--- config.mk ---
export PLATFORM = ihp-sg13g2
export DESIGN_NAME = morse_symbol_decoder
export DESIGN_NICKNAME = d
export VERILOG_FILES = /design/src/rtl/morse_symbol_decoder.sv
export SDC_FILE = /design/constraint.sdc
export NUM_CORES = 1
export LEC_CHECK = 0
export BUFFER_PORTS_ARGS = -buffer_cell sg13g2_buf_2
export CORE_ASPECT_RATIO = 1.25
export CORE_MARGIN = 20
export CORE_UTILIZATION = 52
export DETAILED_ROUTE_END_ITERATION = 10
export PLACE_DENSITY_LB_ADDON = 0.2
export SLEW_MARGIN = 20
export SYNTH_ARGS = -nofsm -noshare
export SYNTH_HDL_FRONTEND = slang
export SYNTH_SLANG_ARGS = --single-unit
--- constraint.sdc ---
create_clock -name clk -period 2.85 [get_ports clk]
set_clock_uncertainty 0.1 [all_clocks]
set_input_delay 0 -clock clk [delete_from_list [all_inputs] [get_ports clk]]
set_output_delay 0 -clock clk [all_outputs]
set_load 0.01 [all_outputs]
--- src/rtl/morse_symbol_decoder.sv ---
// -----------------------------------------------------------------------------
// morse_symbol_decoder
//
// Times the mark and space intervals of a synchronous Morse key input in
// programmable units. Each mark is classified as a dot or a dash. Each space is
// classified as an intra-letter gap, a letter gap or a word gap. The symbols of
// one letter are packed into a code word that is presented when the letter
// completes.
//
// Optional feature macro: MORSE_DEGLITCH_EN
//   defined   : b -> 2-flop synchronizer -> 4-sample level filter
//               (6 cycles of added latency)
//   undefined : b is used directly and must already be synchronous to clk
//
// Ports
//   clk         in   clock
//   reset_n     in   asynchronous active-low reset
//   tick_en     in   timebase enable; the interval timers advance only when high
//   b           in   key level, 1 = mark
//   dot         out  1-cycle pulse, dot classified
//   dash        out  1-cycle pulse, dash classified
//   lg          out  1-cycle pulse, letter gap
//   wg          out  1-cycle pulse, word gap
//   char_valid  out  1-cycle pulse, letter complete (coincides with lg)
//   char_code   out  bit i = symbol i (1 = dash), first symbol in bit 0
//   char_len    out  symbol count of the letter
//   char_err    out  letter overflowed MAX_SYM symbols
// -----------------------------------------------------------------------------
module morse_symbol_decoder #(
    parameter int UNIT_TICKS = 10,
    parameter int DASH_UNITS = 2,
    parameter int LGAP_UNITS = 3,
    parameter int WGAP_UNITS = 7,
    parameter int MAX_SYM    = 5
) (
    input  logic                             clk,
    input  logic                             reset_n,
    input  logic                             tick_en,
    input  logic                             b,
    output logic                             dot,
    output logic                             dash,
    output logic                             lg,
    output logic                             wg,
    output logic                             char_valid,
    output logic [MAX_SYM-1:0]               char_code,
    output logic [$clog2(MAX_SYM+1)-1:0]     char_len,
    output logic                             char_err
);

    localparam int LEN_W  = $clog2(MAX_SYM + 1);
    localparam int UNIT_W = $clog2(WGAP_UNITS + 1);
    localparam int TICK_W = $clog2(UNIT_TICKS);

    localparam logic [TICK_W-1:0] TICK_ZERO = TICK_W'(0);
    localparam logic [TICK_W-1:0] TICK_LAST = TICK_W'(UNIT_TICKS - 1);
    localparam logic [UNIT_W-1:0] UNIT_ZERO = UNIT_W'(0);
    localparam logic [UNIT_W-1:0] DASH_U    = UNIT_W'(DASH_UNITS);
    localparam logic [UNIT_W-1:0] LGAP_U    = UNIT_W'(LGAP_UNITS);
    localparam logic [UNIT_W-1:0] WGAP_U    = UNIT_W'(WGAP_UNITS);
    // The LGAP state restarts the timer, so the word gap fires after the remainder.
    localparam logic [UNIT_W-1:0] WREST_U   = UNIT_W'(WGAP_UNITS - LGAP_UNITS);
    localparam logic [LEN_W-1:0]  LEN_ZERO  = LEN_W'(0);
    localparam logic [LEN_W-1:0]  LEN_MAX   = LEN_W'(MAX_SYM);

    typedef enum logic [1:0] {
        S_IDLE  = 2'd0,
        S_MARK  = 2'd1,
        S_SPACE = 2'd2,
        S_LGAP  = 2'd3
    } state_t;

    state_t              r_state;
    state_t              w_state_nxt;
    logic [TICK_W-1:0]   r_tick_cnt;
    logic [UNIT_W-1:0]   r_unit_cnt;
    logic [UNIT_W-1:0]   w_unit_inc;
    logic                w_wrap;
    logic                w_key;
    logic                w_dot_nxt;
    logic                w_dash_nxt;
    logic                w_lg_nxt;
    logic                w_wg_nxt;
    logic                w_cv_nxt;
    logic [MAX_SYM-1:0]  r_code_acc;
    logic [LEN_W-1:0]    r_len_acc;
    logic                r_err_acc;
    logic                r_dot;
    logic                r_dash;
    logic                r_lg;
    logic                r_wg;
    logic                r_cv;
    logic [MAX_SYM-1:0]  r_char_code;
    logic [LEN_W-1:0]    r_char_len;
    logic                r_char_err;

`ifdef MORSE_DEGLITCH_EN
    logic       r_sync1;
    logic       r_sync2;
    logic [2:0] r_hist;
    logic       r_filt;

    // Synchronize the key and accept a new level only after 4 identical samples.
    always_ff @(posedge clk or negedge reset_n) begin
        if (!reset_n) begin
            r_sync1 <= 1'b0;
            r_sync2 <= 1'b0;
            r_hist  <= 3'b000;
            r_filt  <= 1'b0;
        end else begin
            r_sync1 <= b;
            r_sync2 <= r_sync1;
            r_hist  <= {r_hist[1:0], r_sync2};
            if (r_hist == {3{r_sync2}}) begin
                r_filt <= r_sync2;
            end else begin
                r_filt <= r_filt;
            end
        end
    end

    assign w_key = r_filt;
`else
    assign w_key = b;
`endif

    // Timer helpers: end-of-unit strobe and saturating unit increment.
    always_comb begin
        w_wrap     = tick_en && (r_tick_cnt == TICK_LAST);
        w_unit_inc = r_unit_cnt;
        if (r_unit_cnt >= WGAP_U) begin
            w_unit_inc = r_unit_cnt;
        end else begin
            w_unit_inc = r_unit_cnt + UNIT_W'(1);
        end
    end

    // Next-state and pulse decode; space thresholds act on the wrap that reaches them.
    always_comb begin
        w_state_nxt = r_state;
        w_dot_nxt   = 1'b0;
        w_dash_nxt  = 1'b0;
        w_lg_nxt    = 1'b0;
        w_wg_nxt    = 1'b0;
        w_cv_nxt    = 1'b0;
        case (r_state)
            S_IDLE: begin
                if (w_key) begin
                    w_state_nxt = S_MARK;
                end else begin
                    w_state_nxt = S_IDLE;
                end
            end
            S_MARK: begin
                if (!w_key) begin
                    if (r_unit_cnt == UNIT_ZERO) begin
                        // Glitch: resume the pending letter if there is one.
                        if (r_len_acc != LEN_ZERO) begin
                            w_state_nxt = S_SPACE;
                        end else begin
                            w_state_nxt = S_IDLE;
                        end
                    end else if (r_unit_cnt < DASH_U) begin
                        w_dot_nxt   = 1'b1;
                        w_state_nxt = S_SPACE;
                    end else begin
                        w_dash_nxt  = 1'b1;
                        w_state_nxt = S_SPACE;
                    end
                end else begin
                    w_state_nxt = S_MARK;
                end
            end
            S_SPACE: begin
                if (w_key) begin
                    w_state_nxt = S_MARK;
                end else if (w_wrap && (w_unit_inc == LGAP_U)) begin
                    w_lg_nxt    = 1'b1;
                    w_cv_nxt    = (r_len_acc != LEN_ZERO);
                    w_state_nxt = S_LGAP;
                end else begin
                    w_state_nxt = S_SPACE;
                end
            end
            S_LGAP: begin
                if (w_key) begin
                    w_state_nxt = S_MARK;
                end else if (w_wrap && (w_unit_inc == WREST_U)) begin
                    w_wg_nxt    = 1'b1;
                    w_state_nxt = S_IDLE;
                end else begin
                    w_state_nxt = S_LGAP;
                end
            end
            default: begin
                w_state_nxt = S_IDLE;
            end
        endcase
    end

    // State register.
    always_ff @(posedge clk or negedge reset_n) begin
        if (!reset_n) begin
            r_state <= S_IDLE;
        end else begin
            r_state <= w_state_nxt;
        end
    end

    // Interval timer: held at zero in IDLE, cleared on every state change.
    always_ff @(posedge clk or negedge reset_n) begin
        if (!reset_n) begin
            r_tick_cnt <= TICK_ZERO;
            r_unit_cnt <= UNIT_ZERO;
        end else if ((r_state == S_IDLE) || (w_state_nxt != r_state)) begin
            r_tick_cnt <= TICK_ZERO;
            r_unit_cnt <= UNIT_ZERO;
        end else if (w_wrap) begin
            r_tick_cnt <= TICK_ZERO;
            r_unit_cnt <= w_unit_inc;
        end else if (tick_en) begin
            r_tick_cnt <= r_tick_cnt + TICK_W'(1);
            r_unit_cnt <= r_unit_cnt;
        end else begin
            r_tick_cnt <= r_tick_cnt;
            r_unit_cnt <= r_unit_cnt;
        end
    end

    // Letter accumulator and presented character; overflow symbols are dropped.
    always_ff @(posedge clk or negedge reset_n) begin
        if (!reset_n) begin
            r_code_acc  <= {MAX_SYM{1'b0}};
            r_len_acc   <= LEN_ZERO;
            r_err_acc   <= 1'b0;
            r_char_code <= {MAX_SYM{1'b0}};
            r_char_len  <= LEN_ZERO;
            r_char_err  <= 1'b0;
        end else if (w_cv_nxt) begin
            r_char_code <= r_code_acc;
            r_char_len  <= r_len_acc;
            r_char_err  <= r_err_acc;
            r_code_acc  <= {MAX_SYM{1'b0}};
            r_len_acc   <= LEN_ZERO;
            r_err_acc   <= 1'b0;
        end else if (w_dot_nxt || w_dash_nxt) begin
            if (r_len_acc < LEN_MAX) begin
                for (int i = 0; i < MAX_SYM; i++) begin
                    if (LEN_W'(i) == r_len_acc) begin
                        r_code_acc[i] <= w_dash_nxt;
                    end else begin
                        r_code_acc[i] <= r_code_acc[i];
                    end
                end
                r_len_acc <= r_len_acc + LEN_W'(1);
            end else begin
                r_err_acc <= 1'b1;
            end
        end else begin
            r_code_acc <= r_code_acc;
            r_len_acc  <= r_len_acc;
            r_err_acc  <= r_err_acc;
        end
    end

    // One-cycle output pulses.
    always_ff @(posedge clk or negedge reset_n) begin
        if (!reset_n) begin
            r_dot  <= 1'b0;
            r_dash <= 1'b0;
            r_lg   <= 1'b0;
            r_wg   <= 1'b0;
            r_cv   <= 1'b0;
        end else begin
            r_dot  <= w_dot_nxt;
            r_dash <= w_dash_nxt;
            r_lg   <= w_lg_nxt;
            r_wg   <= w_wg_nxt;
            r_cv   <= w_cv_nxt;
        end
    end

    assign dot        = r_dot;
    assign dash       = r_dash;
    assign lg         = r_lg;
    assign wg         = r_wg;
    assign char_valid = r_cv;
    assign char_code  = r_char_code;
    assign char_len   = r_char_len;
    assign char_err   = r_char_err;

endmodule

# --- Word-level counts from Yosys, hierarchy flattened ---
# Cells that the tools add are included.
op_classes:
  order_cmp: 3
  eq_ne: 12
  muxes: 46
  reduce_logical: 25
  addsub: 3
op_table:
  columns: ["operator", "count"]
  rows:
  - ["$mux W1", 27]
  - ["$mux W3", 6]
  - ["$reduce_bool A2 Y1", 8]
  - ["$mux W5", 3]
  - ["$reduce_and A3 Y1", 5]
  - ["$mux W2", 6]
  - ["$mux W4", 3]
  - ["$pmux W2 S4", 1]
  - ["$add A3 B1 Y3 const B", 2]
  - ["$eq A2 B3 Y1 const A", 2]
  - ["$logic_not A3 Y1", 2]
  - ["$reduce_bool A3 Y1", 2]
  - ["$add A4 B1 Y4 const B", 1]
  - ["$eq A2 B2 Y1 const B", 2]
  - ["$eq A4 B4 Y1 const B", 1]
  - ["$reduce_and A2 Y1", 2]
  - ["$eq A1 B3 Y1 const A", 1]
  - ["$eq A3 B2 Y1 const B", 1]
  - ["$eq A3 B3 Y1 const A", 1]
  - ["$eq A3 B3 Y1 const B", 1]
  - ["$ge A3 B3 Y1 const B", 1]
  - ["$logic_and A1 B1 Y1", 3]
  - ["$lt A3 B2 Y1 const B", 1]
  - ["$lt A3 B3 Y1 const B", 1]
  - ["other kinds (5)", 6]
totals:
  word_cells: 107
  inputBits: 4
  output_inout_bits: 14
  register_bits: 32

# --- Longest topological paths before layout ---
# Gate-level depths: netlist of run 1.
depth:
  word_depth: 10
  mapped_depth: 7
  mapped_depth_nobuf: 5

# --- Least setup slack after synthesis of run 1 ---
# Ideal clock, no wire load.
synth_path:
  path_kind: "register to register"
  start: "reg r_tick_cnt[1]"
  end: "reg r_unit_cnt[0]"
  path_stages_with_launch: 5
  path_slack_ps: 1756
  synth_period_minus_slack_ps: 1094
  arrival_ps: 864
  setup_ps: 131
  path_cell_list: "dfrbpq_1 -> nand3b_1 -> or4_1 -> a22oi_1 -> nor3_1"
synth_via:
  elab_chain_len: 9
synth_rtl:
  columns: ["element", "line_no", "rtl"]
  rows:
  - ["start, declared", "74", "logic [TICK_W-1:0] r_tick_cnt;"]
  - ["start signal, assigned", "221", "r_tick_cnt <= r_tick_cnt + TICK_W'(1);"]
  - ["start signal, assigned", "224", "r_tick_cnt <= r_tick_cnt;"]
  - ["$eq A4 B4 Y1 (*)", "128", "w_wrap = tick_en && (r_tick_cnt == TICK_LAST);"]
  - ["$logic_and A1 B1 Y1 (*)", "128", null]
  - ["$logic_and A1 B1 Y1, on equally long branches", "187, 176", null]
  - ["$mux W2 / $mux W1 (equally long branches)", "187, 176", null]
  - ["$mux W2, on equally long branches", "185, 174", null]
  - ["$pmux W2 S4", "145", "case (r_state)"]
  - ["$ne A2 B2 Y1", "214", "end else if ((r_state == S_IDLE) || (w_state_nxt != r_state)) begin"]
  - ["$logic_or A1 B1 Y1", "214", null]
  - ["$mux W3 / $reduce_bool A2 Y1 (equally long branches)", null, null]
  - ["end signal, assigned", "219", "r_unit_cnt <= w_unit_inc;"]
  - ["end signal, assigned", "222", "r_unit_cnt <= r_unit_cnt;"]
  - ["end signal, assigned", "225", "r_unit_cnt <= r_unit_cnt;"]
  - ["end, declared", "75", "logic [UNIT_W-1:0] r_unit_cnt;"]
# Mark *: on every way between the ends. The rest lies on a longest branch, timed or not.
# A chain may end at the register's enable or synchronous reset.

# --- Final worst setup path of run 1 ---
layout_path:
  start: "in b"
  end: "reg r_code_acc[2]"
layout_rtl:
  columns: ["element", "line_no", "rtl"]
  rows:
  - ["start, declared", "39", "input logic b,"]
  - ["$mux W1 (*)", "174", "if (w_key) begin"]
  - ["$mux W1 (*)", "145", null]
  - ["named net w_cv_nxt", "83", "logic w_cv_nxt;"]
  - ["$reduce_bool A2 Y1 (no line)", null, null]
  - ["$reduce_and A3 Y1 (no line)", null, null]
  - ["end signal, assigned", "232", "r_code_acc <= {MAX_SYM{1'b0}};"]
  - ["end signal, assigned", "242", "r_code_acc <= {MAX_SYM{1'b0}};"]
  - ["end signal, assigned by index", "249", "r_code_acc[i] <= w_dash_nxt;"]
  - ["end, declared", "84", "logic [MAX_SYM-1:0] r_code_acc;"]
# Mark *: on every way through the listed nets, which the timed path passes. The rest lies on a longest branch. The select of a mux whose other input is x is not followed.

==> flow_summary.toml, run 1 <==
[die]
die-area_um2 = 12300
die_h_um = 119
well_tap_count = 0
die_span_in_x_um = 103
row_count = 20
ioPinCount = 18
core-area_um2 = 4750
floorplan.initialDensity_pct = 55.0

[sta]
finalCritPeriodShare_pct = 47.4
finalSetupViolations = 0
setup_repair_after_global_routing_missed_its_margin = "false"
report.final.hold_viol_count = 0
number_of_max_fanout_violations_in_the_final_report = 0
tightest_slew_ps = 402
totalNegativeSetupSlack_ps = 0
maxClockFrequency_mhz = 741
finalCriticalPeriod_ps = 1350
slew_headroom_pct = 84.0
drv_slew = 0

[cts]
cts_root_buf = "sg13g2_buf_4"
cts_made_buffers = 9
worst_skew_pair.late_latency_ps = 210
clk_pin_slew_ps = 30
cts_num_sinks = 32
tritoncts = "done"
cts_max_level = 3
clock_tree.buffer_depth = 2
cts.repair.resized = 0

[layout]
drive_gt1_share_pct = 17.0
final_core_util_pct = 62.3
synthToLayoutAreaGrowth_pct = 13.3
finish.net_count = 177
fin_area_um2 = 2960
nFillCells = 255
insertedDiodeCount = 0

[power_and_ir_drop]
power_density_nw_per_um2 = 287
power_leakage_uw = 0.125
power.ir.vdd_worst_mv = 1.11

[place]
dpl_cell_area_um2 = 2780
gpl.final_weighted_congestion = 0.473
placement.io_buffers = 17
detailed_place_hpwl_um = 3100

[routing]
num_vias = 1054
drt_pass1_iterations = 4
initialDrtViolationCount = 62
wl_per_cell_um = 23.5
final_antenna_net_count = 0
avgViaCountPerCell = 6.16
remaining_drc_errors = 0
drt_wl_total_um = 4020

[setup_path]
critPathMaxStageDelay_ps = 360
cp_cell_sequence = "dlygate4sd3_1 > buf_2 > nand2b_1 > nor4_2 > nand3_1 > buf_1 > inv_4 > o21ai_1"
crit_path_end_kind = "register"
worst-endpoint-arrival_ps = 1340
critical_path.n_buffers_inverters = 4
rr_startpoint = "r_state[1]"
crit_path_start = "b"
timing.setup.critical_path_class = "in2reg"
family_with_the_most_delay_on_the_worst_path = "buffers and inverters"
timing.critical_path.from_type = "input port"
cp_max_delay_cell = "sg13g2_dlygate4sd3_1"
critPathMaxFanout = 8
worstPathRequired_ps = 2840

[global_route]
overflow = 0
wire_length_of_the_first_global_routing_pass_um = 6570
antenna_found_initial = 0
vias_in_the_first_global_route = 1085
grt_start_max_net_pins = 9
track_usage_pct = 5.04

[hold_path]
path_class_of_the_lowest_slack_min_delay_path = "in2reg"
worstHoldStart = "b"

[synth]
yosys_warnings = 1
synth_nets = 142
synthDominantAreaCellType = "sg13g2_dfrbpq_1"
synthTopCellsByCount = "sg13g2_dfrbpq_1 (32), sg13g2_o21ai_1 (17), sg13g2_nor2_1 (11)"
predominant_post_synthesis_flop_cell = "sg13g2_dfrbpq_1"
yosys.cell_count.top_type = "sg13g2_dfrbpq_1"
flip_flop_and_latch_count_after_synthesis = 32
synth_top_area_share_pct = 60.0
synthesized_instance_count = 138
syn_area_um2 = 2610
postSynthAreaPerCell_um2 = 18.9
synth.distinct_cells = 25
synth.area.top_cells = "sg13g2_dfrbpq_1 (60%), sg13g2_o21ai_1 (5.9%), sg13g2_mux2_1 (5.6%)"
post_synthesis_sequential_area_ratio_pct = 60.0

[run_status]
run_status = "finished, final reports clean"

[flow_run]
maxCapViolations = 0
==> flip-flops by register name, indices dropped and copies added, names as in the netlist <==
name and flops:
char_err 1, r_state 2, dot 1, r_tick_cnt 4, r_code_acc 5, r_err_acc 1, r_unit_cnt 3, char_code 5
char_valid 1, wg 1, r_len_acc 3, dash 1, lg 1, char_len 3
==> logic make-up after synthesis <==
family | share of synthesized area (%)
XOR/XNOR | 1.67
AO/OA/AOI/OAI | 8.74
flip-flops | 60.0
buffers and inverters | 3.19
AND/OR/NAND/NOR | 20.9
multiplexers | 5.55
==> placed cells by master (no fill, tap or decap), drive strengths merged <==
cell         count
a22oi            1
mux2             8
nand2b           7
a21oi            7
buf             32
nor2            12
dfrbpq          32
nand3b           1
dlygate4sd3      3
or4              2
o21ai           17
and4             1
xnor2            2
and3             1
or3              1
nor4             1
nor3             5
nand2            8
nor2b            6
nand3           10
and2             2
nand4            2
xor2             1
inv              9
==> through the flow <==
| step | cells | setup WS (ps) | total power (uW) | hold WS, ps |
|---|---|---|---|---|
| 2_1_floorplan | 138 | 1760 | 632 | -47.3 |
| 3_3_place_gp | 159 | 1580 | 643 | 51.7 |
| 3_5_place_dp | 159 | 1530 | 644 | 52.5 |
| 4_1_cts | 171 | 1510 | 858 | 194 |
| 5_1_grt | 171 | 1400 | 875 | 200 |
| 6_report | 171 | 1500 | 851 | 196 |
==> power breakdown <==
part           internal [uW]  switching [uW]  total [uW]
clock network            115            94.7         210
logic                   10.2            17.0        27.1
registers                609            4.71         614
==> timing repair <==
| item | 4_1_cts | 5_1_grt |
|---|---|---|
| setup buffers | 0 | 0 |
| endpoints found under the hold margin | 10 | 0 |
| hold buffers | 3 | 0 |
==> layer usage <==
metal   track usage [%]  vias up  wire [um]
Metal5                0        -          0
Metal4                0        0         59
Metal2             14.3      467       2450
Metal3             6.93       15       1510
Metal1                -      572          -
==> area by class of cell <==
cell class / instances / area (um2) / area share (%)
timing repair buffer: 26 / 247 / 8.33
inverter: 9 / 54.4 / 1.84
sequential: 32 / 1570 / 52.9
multi-input combinational: 95 / 963 / 32.5
clock buffer: 9 / 131 / 4.41
==> final timing paths <==
check | end | slack, ps | cells past startpoint
worst max-delay path | r_code_acc[2] | 1500 | 8
worst min-delay path | r_state[1] | 200 | 3
worst max register to register | r_code_acc[2] | 1510 | 6
worst min register to register | r_err_acc | 200 | 2
max in group asynchronous | r_code_acc[1] | 1910 | 4
min in group asynchronous | dot | 270 | 2
==> worst register-to-register path: stages, from the launching register on <==
cell and delay [ps]:
sg13g2_dfrbpq_1 230, sg13g2_nand2b_1 150, sg13g2_nor4_2 180, sg13g2_nand3_1 150, sg13g2_buf_1 220, sg13g2_inv_4 90
sg13g2_o21ai_1 90
Note: power is estimated with default switching activity, not from simulation.
==> inputs of run 2 (changes only) <==
--- a/config.mk
+++ b/config.mk
@@ -5,6 +5,7 @@
 export SDC_FILE = /design/constraint.sdc
 export NUM_CORES = 1
 export LEC_CHECK = 0
+export ABC_AREA = 1
 export BUFFER_PORTS_ARGS = -buffer_cell sg13g2_buf_2
 export CORE_ASPECT_RATIO = 1.25
 export CORE_MARGIN = 20
==> constraint.sdc (replaced) <==
create_clock -name clk -period 1.4 [get_ports clk]
set_clock_uncertainty 0.1 [all_clocks]
set_input_delay 0 -clock clk [delete_from_list [all_inputs] [get_ports clk]]
set_output_delay 0 -clock clk [all_outputs]
set_load 0.01 [all_outputs]
==> run 2 against run 1 <==
Compared with the run above:
- first-iteration DRC count rose by 1.6%
- via count rose by 14%
- utilization rose by 1.5 points
- clock power rose by 110%
- combinational power rose to 2.9 times the previous value
==> flow_summary.toml, run 2 <==
[run_status]
run_status = "finished, final reports clean"

[die]
well_tap_count = 0
die_span_in_x_um = 105
floorplan.initialDensity_pct = 56.0
die_h_um = 121
ioPinCount = 18
row_count = 20
die-area_um2 = 12700
core-area_um2 = 4860

[setup_path]
critical_path.reg2reg.endpoint = "r_code_acc[2]"
critical_path_endpoint = "r_code_acc[2]"
timing.setup.critical_path_class = "reg2reg"
ff2ff_setup_slack_ps = 120
crit_path_end_kind = "register"
timing.reg2reg.worst_path_depth = 9
family_with_the_most_delay_on_the_worst_path = "simple AND/OR/NAND/NOR gates"
worst-path-stages = 9
crit_path_start = "r_state[1]"
worstPathRequired_ps = 1380
rr_startpoint = "r_state[1]"
timing.critical_path.from_type = "register"
cp_max_delay_cell = "sg13g2_dfrbpq_1"
cp_cell_sequence = "inv_1 > nor3_2 > nand2_1 > nor2_2 > nand2_2 > buf_2 > o21ai_1 > nand2_1 > o21ai_1"
critical_path.n_buffers_inverters = 2
critPathMaxStageDelay_ps = 220
critPathMaxFanout = 5
worst-endpoint-arrival_ps = 1260

[synth]
synth_nets = 170
yosys_warnings = 1
synthDominantAreaCellType = "sg13g2_dfrbpq_1"
post_synthesis_sequential_area_ratio_pct = 57.6
synth_top_area_share_pct = 57.6
synth.area.top_cells = "sg13g2_dfrbpq_1 (58%), sg13g2_o21ai_1 (8.3%), sg13g2_nand2_1 (7.5%)"
synthTopCellsByCount = "sg13g2_dfrbpq_1 (32), sg13g2_nand2_1 (28), sg13g2_o21ai_1 (25)"
flip_flop_and_latch_count_after_synthesis = 32
synth.distinct_cells = 19
syn_area_um2 = 2720
postSynthAreaPerCell_um2 = 16.4
yosys.cell_count.top_type = "sg13g2_dfrbpq_1"
synthesized_instance_count = 166
predominant_post_synthesis_flop_cell = "sg13g2_dfrbpq_1"

[sta]
tightest_slew_ps = 300
maxClockFrequency_mhz = 781
setup_repair_after_global_routing_missed_its_margin = "false"
finalSetupViolations = 0
fin_worst_hold_slack_ps = 187
finalCriticalPeriod_ps = 1280
report.final.hold_viol_count = 0
finalCritPeriodShare_pct = 91.4
drv_slew = 0
slew_headroom_pct = 88.1
totalNegativeSetupSlack_ps = 0
final_critical_path_setup_slack_ps = 120
number_of_max_fanout_violations_in_the_final_report = 0

[routing]
drt_wl_total_um = 4370
routed-wl-metal4_um = 84
metal3_length_um = 1670
initialDrtViolationCount = 63
remaining_drc_errors = 0
avgViaCountPerCell = 5.95
wl_per_cell_um = 21.6
wire_length_on_metal2_um = 2620
num_vias = 1202
final_antenna_net_count = 0
drt_pass1_iterations = 4

[layout]
insertedDiodeCount = 0
drive_gt1_share_pct = 24.3
mostFrequentLayoutCell = "sg13g2_dfrbpq_1"
finish.net_count = 208
final_core_util_pct = 63.8
synthToLayoutAreaGrowth_pct = 14.0
mostFrequentLayoutCells = "sg13g2_dfrbpq_1 (32), sg13g2_nand2_1 (28), sg13g2_o21ai_1 (25), sg13g2_inv_1 (23), sg13g2_buf_2 (19)"
fin_area_um2 = 3100

[cts]
cts_num_sinks = 32
clk_pin_slew_ps = 40
cts_max_level = 3
tritoncts = "done"
cts_made_buffers = 9
cts.repair_timing.setup_buffer_count = 0
cts_root_buf = "sg13g2_buf_4"
clock_tree.buffer_depth = 2
worst_skew_pair.late_latency_ps = 220

[power_and_ir_drop]
power_leakage_uw = 0.125
power.switching_uw = 266
seqPwrFrac_pct = 70.3
power_frac_comb_pct = 4.4
power.share.clock_pct = 25.2
power.ir.vdd_worst_mv = 3.44
intPower_uw = 1470
power_density_nw_per_um2 = 561
power.share.switching_pct = 15.3

[global_route]
grt_start_max_net_pins = 9
overflow = 0
track_usage_pct = 5.33
vias_in_the_first_global_route = 1190
wire_length_of_the_first_global_routing_pass_um = 7120
antenna_found_initial = 0

[place]
detailed_place_hpwl_um = 3390
placement.io_buffers = 17
dpl_cell_area_um2 = 2920
dp_slack_ps = 113
gpl.final_weighted_congestion = 0.472

[hold_path]
path_class_of_the_lowest_slack_min_delay_path = "reg2reg"
cells_on_worst_hold_path = 2

[flow_run]
maxCapViolations = 0
[run 2: changes by cell type in the layout (fill, tap and decap cells not counted), moves of 7 or more]
cell,before,now
sg13g2_inv_1,8,23
sg13g2_mux2_1,8,0
sg13g2_nand2_1,8,28
sg13g2_nand2_2,0,10
sg13g2_nand2b_1,7,0
sg13g2_o21ai_1,17,25
[run 2: how the worst min path moves through the flow]
stage / from / endpoint
after detailed placement: b / wg
after CTS: r_unit_cnt[2] / dot
final: char_code[2] / char_code[2]
after global placement: b / wg
after global routing: char_code[2] / char_code[2]
after floorplan: b / wg
[run 2: layout make-up]
type,count,area (um2)
Multi-Input combinational cell,106,978
Timing Repair Buffer,29,279
Inverter,26,147
Clock buffer,9,131
Sequential cell,32,1570
Fill cell,251,1760
[run 2: stage by stage]
step           instances  total power [uW]
2_1_floorplan        166              1280
3_3_place_gp         190              1310
3_5_place_dp         190              1310
4_1_cts              202              1750
5_1_grt              202              1800
6_report             202              1740
[run 2: power by group through the flow]
stage / clock network (uW) / registers, uW / logic [uW]
floorplan: 0 / 1240 / 42.2
global placement: 0 / 1240 / 69.8
detailed placement: 0 / 1240 / 71.6
CTS: 452 / 1220 / 77.2
global route: 491 / 1220 / 85.7
finish: 439 / 1220 / 77.3
[run 2: routing by layer]
metal   share of wire, %  up-vias  GRT usage [%]
Metal5                 0        -              0
Metal4               1.9        0              0
Metal3                38       14           7.20
Metal2                60      540           15.3
Metal1                 -      648              -
[run 2: what timing repair did]
| action | CTS | global route |
|---|---|---|
| hold endpoints to repair | 11 | 0 |
| hold buffers | 3 | 0 |
| endpoints found under the setup margin | 0 | 2 |
| gates resized for setup | 0 | 2 |
[run 2: kinds of logic after synthesis]
family	Yosys count	synth area share, %
simple gates	72	24.4
compound gates	33	11.0
flops	32	57.6
buf+inv	28	6.47
xor+xnor	1	0.533
[run 2: tightest hold or removal path: stages (launching register included)]
cell and delay (ps):
sg13g2_dfrbpq_1 180, sg13g2_nand2_1 40, sg13g2_o21ai_1 40
==> inputs of run 3 (changes only) <==
--- a/config.mk
+++ b/config.mk
@@ -7,9 +7,11 @@
 export LEC_CHECK = 0
 export ABC_AREA = 1
 export BUFFER_PORTS_ARGS = -buffer_cell sg13g2_buf_2
+export CELL_PAD_IN_SITES_DETAIL_PLACEMENT = 1
+export CELL_PAD_IN_SITES_GLOBAL_PLACEMENT = 1
 export CORE_ASPECT_RATIO = 1.25
 export CORE_MARGIN = 20
-export CORE_UTILIZATION = 52
+export CORE_UTILIZATION = 46
 export DETAILED_ROUTE_END_ITERATION = 10
 export PLACE_DENSITY_LB_ADDON = 0.2
 export SLEW_MARGIN = 20
==> run 3 against run 2 <==
Compared with the run above:
- largest power group unchanged
- register-to-register slack got worse by 20 ps
- critical path depth shrank 1
- setup slack worse by 17 ps
- largest cell class unchanged
- global-route usage decreased by 0.15 points
- clock-buffer cell count unchanged
- hold slack improved by 6.8 ps
- critical endpoint is now char_len[2]
- cell count rose by 2.5%
- combinational power grew 0.5%
==> flow_summary.toml, run 3 (synthesis results as in run 2) <==
[flow_run]
maxCapViolations = 0

[routing]
initialDrtViolationCount = 66
wl_per_cell_um = 22.7
num_vias = 1206
drt_wl_total_um = 4710
metal3_length_um = 1680
final_antenna_net_count = 0
remaining_drc_errors = 0
drt_pass1_iterations = 4
routed-wl-metal4_um = 136
avgViaCountPerCell = 5.83
wire_length_on_metal2_um = 2890

[layout]
fin_area_um2 = 3130
final_cell_count_no_fill = 207
drive_gt1_share_pct = 23.7
synthToLayoutAreaGrowth_pct = 15.1
nFillCells = 394
mostFrequentLayoutCells = "sg13g2_dfrbpq_1 (32), sg13g2_nand2_1 (28), sg13g2_o21ai_1 (25), sg13g2_inv_1 (23), sg13g2_buf_2 (19)"
mostFrequentLayoutCell = "sg13g2_dfrbpq_1"
finish.net_count = 213
insertedDiodeCount = 0

[sta]
tightest_slew_ps = 267
finalCritPeriodShare_pct = 92.6
number_of_max_fanout_violations_in_the_final_report = 0
report.final.hold_viol_count = 0
drv_slew = 0
finalSetupViolations = 0
finalCriticalPeriod_ps = 1300
fin_worst_hold_slack_ps = 194
maxClockFrequency_mhz = 771
slew_headroom_pct = 89.3

[setup_path]
timing.setup.critical_path_class = "reg2reg"
critical_path.reg2reg.endpoint = "char_len[2]"
crit_path_end_kind = "register"
ff2ff_setup_slack_ps = 100
critPathMaxFanout = 6
worst-endpoint-arrival_ps = 1280
rr_startpoint = "r_state[1]"
timing.reg2reg.worst_path_depth = 8
worstPathRequired_ps = 1380
timing.critical_path.from_type = "register"

[global_route]
antenna_found_initial = 0
overflow = 0
wire_length_of_the_first_global_routing_pass_um = 7690
vias_in_the_first_global_route = 1249
track_usage_pct = 5.19
grt_start_max_net_pins = 9

[die]
row_count = 22
core-area_um2 = 5710
die-area_um2 = 13700
die_h_um = 126
ioPinCount = 18
floorplan.initialDensity_pct = 47.7
well_tap_count = 0
die_span_in_x_um = 109

[power_and_ir_drop]
power_leakage_uw = 0.155
power.ir.vdd_worst_mv = 3.93
power_density_nw_per_um2 = 553

[place]
placed_cells = 191
gpl.final_weighted_congestion = 0.493
dpl_cell_area_um2 = 2920
placement.io_buffers = 17
detailed_place_hpwl_um = 3740

[cts]
worst_skew_pair.late_latency_ps = 220
clock_tree.buffer_depth = 2
cts_root_buf = "sg13g2_buf_4"
clk_pin_slew_ps = 40
cts_max_level = 3
cts_made_buffers = 9
tritoncts = "done"
cts_num_sinks = 32

[run_status]
run_status = "finished, final reports clean"

[hold_path]
hold-path-endpoint = "char_len[0]"
worstHoldStart = "char_len[0]"
cells_on_worst_hold_path = 2
path_class_of_the_lowest_slack_min_delay_path = "reg2reg"
run 3: cell types whose count changed in the layout (fill, tap and decap cells not counted), sizes merged:
cell	before	now
buf	35	40
run 3: how the worst max path moves through the flow:
stage | slack [ps] | endpoint | cells past startpoint | startpoint
after detailed placement | 60 | char_len[2] | 8 | r_state[1]
after global placement | 170 | r_code_acc[3] | 7 | r_state[0]
after floorplan | 310 | r_code_acc[3] | 7 | r_state[0]
after global routing | -7 | char_len[2] | 8 | r_state[1]
final | 100 | char_len[2] | 8 | r_state[1]
after CTS | 40 | char_len[2] | 8 | r_state[1]
run 3: through the flow:
step | total power [uW] | utilization (%) | setup WS [ps] | setup TNS, ps
finish | 1730 | 54.9 | 103 | 0
global route | 1790 | 54.9 | -6.55 | -6.64
CTS | 1750 | 54.3 | 43.6 | 0
detailed placement | 1310 | 51.2 | 63.8 | 0
global placement | 1310 | 51.2 | 169 | 0
floorplan | 1280 | - | 314 | 0
run 3: what timing repair did:
item / CTS / global route
gates resized for setup: 0 / 2
setup buffers: 0 / 4
hold buffers: 3 / 0
setup endpoints to repair: 0 / 10
endpoints found under the hold margin: 12 / 0
run 3: report_power, final:
| group | switching (uW) | internal, uW | total [uW] |
|---|---|---|---|
| sequential | 10.6 | 1210 | 1220 |
| clock | 198 | 234 | 432 |
| combinational | 51.4 | 26.3 | 77.7 |
| total | 260 | 1470 | 1730 |
run 3: worst max-delay path, stage by stage (launching register included):
cell	delay (ps)
sg13g2_dfrbpq_1	230
sg13g2_inv_1	100
sg13g2_nor3_2	110
sg13g2_nand2_1	80
sg13g2_nor2_2	120
sg13g2_nand2_2	90
sg13g2_buf_2	110
sg13g2_buf_1	120
sg13g2_o21ai_1	110
run 3: cell type report:
cell class	count	area, um2	area share (%)
repair buffers	34	308	9.84
clock buffers	9	131	4.17
inverters	26	147	4.69
multi-input cells	106	980	31.3
flip-flops and latches	32	1570	50.0
run 3: routing by layer:
layer   share of wire, %  global-route usage, %
Metal3                36                   7.01
Metal4               2.9                      0
Metal2                61                   14.9
Metal5                 0                      0
